### config.mk
export PLATFORM = ihp-sg13g2
export DESIGN_NAME = mul_and_reduce_pipe
export DESIGN_NICKNAME = d
export VERILOG_FILES = /design/src/rtl/mul_and_reduce_pipe.sv
export SDC_FILE = /design/constraint.sdc
export NUM_CORES = 2
export LEC_CHECK = 0
export ABC_CLOCK_PERIOD_IN_PS = 12000
export BUFFER_PORTS_ARGS = -buffer_cell sg13g2_buf_2
export CAP_MARGIN = 20
export CORE_MARGIN = 18
export CORE_UTILIZATION = 65
export DETAILED_ROUTE_END_ITERATION = 8
export MAX_ROUTING_LAYER = Metal4
export PLACE_DENSITY = 0.86
export SLEW_MARGIN = 5
export SYNTH_ARGS = -nofsm -noshare
export SYNTH_HDL_FRONTEND = slang
export SYNTH_SLANG_ARGS = --single-unit
### constraint.sdc
create_clock -name clk -period 12 [get_ports clk]
set_clock_uncertainty 0.2 [all_clocks]
set_input_delay 2.4 -clock clk [delete_from_list [all_inputs] [get_ports clk]]
set_output_delay 2.4 -clock clk [all_outputs]
set_load 0.01 [all_outputs]
### src/rtl/mul_and_reduce_pipe.sv
// Montgomery multiplier: result = op1*op2*2^-MULTIPLIER_WIDTH mod Q, fully reduced for inputs < Q.
// Latency 4 edges from the sampled start to done; one op per cycle, no stalls and no backpressure.
module mul_and_reduce_pipe #(
    parameter int COEFF_WIDTH      = 31,
    parameter int MULTIPLIER_WIDTH = 32,
    parameter logic [COEFF_WIDTH-1:0]      PARAM_Q    = 31'd856145921,
    parameter logic [MULTIPLIER_WIDTH-1:0] PARAM_QINV = 32'd587710463
) (
    input  logic                   clk,
    input  logic                   rst,
    input  logic                   start,
    input  logic [COEFF_WIDTH-1:0] op1,
    input  logic [COEFF_WIDTH-1:0] op2,
    output logic [COEFF_WIDTH-1:0] result,
    output logic                   busy,
    output logic                   done
);

    localparam int CW = COEFF_WIDTH;
    localparam int MW = MULTIPLIER_WIDTH;
    localparam int PW = 2 * CW;
    localparam int UW = 2 * MW + 1;

    localparam logic [UW-1:0] Q_U = {{(UW - CW){1'b0}}, PARAM_Q};
    localparam logic [MW:0]   Q_T = {{(MW + 1 - CW){1'b0}}, PARAM_Q};

    logic          v0, v1, v2, v3;
    logic [CW-1:0] a0, b0;
    logic [PW-1:0] t1, t2;
    logic [MW-1:0] m2;
    logic [MW:0]   u3;

    logic [PW-1:0] prod;
    logic [MW-1:0] m_next;
    logic [UW-1:0] u_full;
    logic [MW:0]   u_hi;
    logic [MW:0]   t_diff;
    logic [CW-1:0] t_red;

    // U is a multiple of R by construction, so its low half is discarded unseen.
    always_comb begin
        prod   = {{CW{1'b0}}, a0} * {{CW{1'b0}}, b0};
        m_next = t1[MW-1:0] * PARAM_QINV;
        u_full = {{(UW - PW){1'b0}}, t2} + {{(UW - MW){1'b0}}, m2} * Q_U;
        u_hi   = u_full[UW-1:MW];
        t_diff = u3 - Q_T;
        t_red  = (u3 >= Q_T) ? t_diff[CW-1:0] : u3[CW-1:0];
    end

    logic unused_bits;
    assign unused_bits = ^{u_full[MW-1:0], t_diff[MW:CW]};

    always_ff @(posedge clk) begin
        if (!rst) begin
            v0     <= 1'b0;
            v1     <= 1'b0;
            v2     <= 1'b0;
            v3     <= 1'b0;
            a0     <= '0;
            b0     <= '0;
            t1     <= '0;
            t2     <= '0;
            m2     <= '0;
            u3     <= '0;
            result <= '0;
            done   <= 1'b0;
            busy   <= 1'b0;
        end else begin
            v0 <= start;
            if (start) begin
                a0 <= op1;
                b0 <= op2;
            end
            v1   <= v0;
            t1   <= prod;
            v2   <= v1;
            t2   <= t1;
            m2   <= m_next;
            v3   <= v2;
            u3   <= u_hi;
            done <= v3;
            if (v3) begin
                result <= t_red;
            end
            // Drops at the edge where the youngest op reaches done.
            busy <= start | v0 | v1 | v2;
        end
    end

endmodule

**Yosys cells after proc, flatten, opt, wreduce, memory -nomap -nowiden**

Cells that the tools add are included.

- Flip-flop bits (word level): 286
- Input bits: 65
- Output and inout bits: 33
- Logic and storage cells: 23

- Add/subtract/negate cells: 2
- Multiply operators: 3
- $lt $le $gt $ge: 1
- Mux-type cells: 1
- Bitwise operators: 3

Operators with widths:

| operator | count |
|---|---|
| $add A62 B62 Y63 | 1 |
| $mul A31 B31 Y62 | 1 |
| $mul A32 B30 Y62 const B | 1 |
| $mul A32 B30 Y32 const B | 1 |
| $ge A31 B30 Y1 const B | 1 |
| $mux W31 | 1 |
| $sub A31 B30 Y31 const B | 1 |
| $or A1 B1 Y1 | 3 |

**Logic depth before layout (Yosys ltp)**

- Word-level depth: 3
- Gate-level depth with buffers: 48
- Gate-level depth less buffers: 32

**Worst setup path before layout**

OpenSTA, ideal clock, no wires.

- Path type: flip-flop to flip-flop
- From: register b0[5]
- To: register t1[60]
- Setup time: 0.125 ns
- Arrival time: 4.834 ns
- Required time: 11.675 ns
- Setup slack: 6.842 ns
- Stages on the path, launching flop included: 45
- Buffers on the path: 13
- Clock period less this slack: 5.158 ns
- Cell sequence: dfrbpq_1 buf_4 buf_8 buf_8 nand2_1 xor2_1 xnor2_1 o21ai_1 nand4_1 buf_1 a21o_1 a221oi_1 xor2_1 mux2_1 buf_1 nand3_1 buf_1 and2_1 [9 not listed] buf_4 a21o_2 buf_8 a21oi_2 o21ai_1 a21oi_2 o21ai_1 a21oi_2 o21ai_1 buf_2 a21oi_2 o21ai_1 a21oi_2 o21ai_1 buf_4 a21oi_2 or3_1 a21oi_2

- Word-level cells in the longest chain between the ends: 1

RTL lines:

| element | RTL line | RTL |
|---|---|---|
| from (decl) | 28 | `logic [CW-1:0] a0, b0;` |
| from (signal assigned) | 72 | `b0 <= op2;` |
| $mul A31 B31 Y62 | 42 | `prod = {{CW{1'b0}}, a0} * {{CW{1'b0}}, b0};` |
| to (signal assigned) | 75 | `t1 <= prod;` |
| to (decl) | 29 | `logic [PW-1:0] t1, t2;` |

Every way passes these cells.
A chain may end at the register's enable or synchronous reset.

**Final worst setup path**

- From: register b0[2]
- To: register t1[60]

Same word-level chain as after synthesis.

==> summary.md <==
| Metric | Value |
|---|---|
| Run status | `finished clean` |
| Area share of and/or/nand/nor cells after synthesis | `0.294` |
| Number of levels in the clock H-tree | `3` |
| Vias per cell | `6.72` |
| Core Box Area | `between 200000 and 250000 um2` |
| N_diodes | `0` |
| Cell depth of the worst min-delay path | `1` |
| Initial antenna violation count | `0` |
| Area contributors post-synth | `xnor2_1 22%, nand2_1 9.3%, dfrbpq_1 9.1%` |
| Count of hold-fix buffers inserted at cts | `0` |
| Post-layout nets | `approximately 14000` |
| Least-Margin Pin Slew | `slightly below 700 ps` |
| Yosys warns | `1` |
| Overflow left after global routing | `0` |
| Setup crit start kind | `flop` |
| Clock tree from TritonCTS | `built` |
| Slowest stage cell, crit path | `o21ai_1` |
| Number of failing hold endpoints at the final stage | `0` |
| Setup tns final | `0 ps` |
| Class of the tightest hold or removal check | `flop to flop` |
| Half-perimeter wire length of the detailed placement result | `293 mm` |
| Average footprint of a synthesized cell | `11.0 um2` |
| Maximum operating frequency | `0.139 GHz` |
| Post-Synthesis Cell Area | `153000 um2` |
| Post-DR wirelength/cell | `25.4 um` |
| Mux share of post-synthesis cell area | `0.00951` |
| Via count of the first global-routing pass | `just over 80000` |
| Total wirelength of the detailed-routed design | `around 340 mm` |
| Overall track demand over capacity in global routing | `0.216` |
| Wire length of the first global-routing pass | `around 540 mm` |
| Count of unresolved DRC violations after routing | `0` |
| Sequential fraction of the synthesis area | `0.0912` |
| Post-cts gate resize count | `0` |
| Via total after detailed routing | `91365` |
| Number of max-fanout violations in the final report | `0` |
| Number of setup violations in the final report | `0` |
| Pre-antenna DRT Iters | `5` |
| Required @ worst endpoint | `11970 ps` |
| Number of tap instances | `0` |
| Synth unique cells | `37` |
| Period Utilization, post-route | `0.601` |
| Share of Yosys cell area claimed by the top area cell type | `0.224` |
| Prevailing post-synth register cell | `dfrbpq_1` |
| Iteration-0 DRC Markers | `roughly 7600` |
| Worst-path maximum fanout | `8` |
| Setup crit end kind | `flop` |
| Core occupancy in the finished layout | `0.636` |
| Gp weighted congestion | `roughly 0.77` |
| Smallest setup slack after layout | `4790 ps` |
| Share of final-layout standard cells stronger than drive strength 1 | `0.0123` |
| Die Area | `around 270000 um2` |
| Clock insertion delay at the later pin of the skew report | `310 ps` |
| Library cell with the largest summed area after synthesis | `xnor2_1` |
| Most frequently used cell type in the post-synthesis netlist | `xnor2_1` |
| Area fraction in compound gates after synthesis | `0.200` |
| Main combinational cell family by area after synthesis | `simple AND/OR/NAND/NOR gates` |
| Number of ports placed on the die boundary | `between 90 and 100` |
| Register bit count reported by yosys | `about 290` |
| Max-cap check violation count | `0` |
| Max stage delay on crit path | `430 ps` |
| Clock-pin slew of the registers on the worst-case setup and hold paths | `30 ps` |
| Cells on worst reg2reg path | `37` |
| Most Used Layer, Global Route | `Metal2` |
| Buffers on Ports | `97` |
| Max-slew violations | `0` |
| Start-to-end type of the worst setup path | `flop to flop` |
| Gate count of the mapped netlist | `13971` |
| Site row count | `128` |
| Overall die width | `521 um` |
| Post-CTS setup repair buffer count | `0` |
| List of most frequent post-synthesis cells | `2360 x xnor2_1, 1959 x nand2_1, 1360 x o21ai_1` |
| Clock period minus worst slack | `between 7000 and 8000 ps` |
| Post-synthesis share of cell area spent on xor and xnor gates | `0.293` |
| Global Route Metal4 Usage | `0.0185` |
| Setup repair after global routing missed its margin | `false` |
| Max clock buf depth | `3` |
| Largest net degree at the start of global routing | `9` |
| Inserted Clock Buffers | `45` |
| Global-route Metal2 utilization | `0.379` |
| Data arrival time of the worst path | `7180 ps` |
| Area Overhead vs Synth | `-2.62%` |
| Initial Util | `0.653` |
| Height of the chip | `521 um` |
| Clock root buffer | `buf_16` |
| Setup slack at placement | `4740 ps` |
| Metal3 global-route usage | `0.244` |
| Post-detailed-route count of antenna-violating nets | `0` |
| Slew headroom | `0.724` |
| Clock sink count | `roughly 290` |
==> stage by stage <==
| step | cells | area (um2) | hold WS, ps |
|---|---|---|---|
| floorplan | 14255 | 155000 | 49.0 |
| CTS | 13606 | 149000 | 25.1 |
| global route | 13606 | 149000 | 24.5 |
| finish | 13606 | 149000 | 53.7 |
| global placement | 13555 | 147000 | 50.8 |
| detailed placement | 13555 | 147000 | 50.5 |
==> critical path: cells and delay by family (launching register included) <==
family                    cells  cell delay (ps)
xor gates and xnor gates      6             1200
and+or+nand+nor               6              840
DFF                           1              220
buffers and inverters         5              980
AOI/OAI and AO/OA            20             3640
==> sequential cells by signal, indices dropped and copies added, names as in the netlist, 31 cells and up <==
signal,flops
t1,62
t2,62
a0,31
b0,31
m2,31
result,31
u3,31
==> cells in the final DEF, fill, tap and decap left out, drive strengths merged <==
cell type,netlist,routed
a21o,304,304
a21oi,935,935
a221oi,147,147
a22oi,344,344
and2,384,384
and3,70,70
and4,33,33
buf,1658,1007
dfrbpq,285,285
inv,344,346
mux2,76,76
mux4,2,2
nand2,1964,1964
nand2b,371,371
nand3,245,245
nand3b,46,46
nand4,206,206
nor2,1196,1196
nor2b,287,287
nor3,181,181
nor4,37,37
o21ai,1360,1360
or2,320,320
or3,75,75
or4,13,13
tiehi,1,285
xnor2,2360,2360
xor2,727,727
==> cell type report <==
type / count / area, um2
multi-input cells: 11683 / 122000
repair buffers: 958 / 7130
flip-flops and latches: 285 / 14000
clock buffers: 49 / 2220
inverters: 344 / 1870
tie cells: 285 / 2070
fillers: 12799 / 85500
clock inverters: 2 / 12.7
==> final timing paths <==
| kind | start | end | slack, ps |
|---|---|---|---|
| setup / recovery | b0[2] | t1[60] | 4790 |
| hold / removal | t1[43] | t2[43] | 50 |
| setup reg to reg | b0[2] | t1[60] | 4790 |
| hold reg to reg | t1[43] | t2[43] | 50 |
==> logic make-up after synthesis <==
family / after synthesis
buf+inv: 2002
xor+xnor: 3087
other cells: 1
mux: 78
flops: 285
simple gates: 5428
compound gates: 3090
==> layer usage <==
metal,vias up,wire length [um]
Metal1,44456,-
Metal2,40858,157000
Metal3,6051,148000
Metal4,0,39700
Metal5,-,0
Power is left out: the tool's default activity adds up to more than one toggle a clock period on the data nets, which glitch-free logic cannot reach.
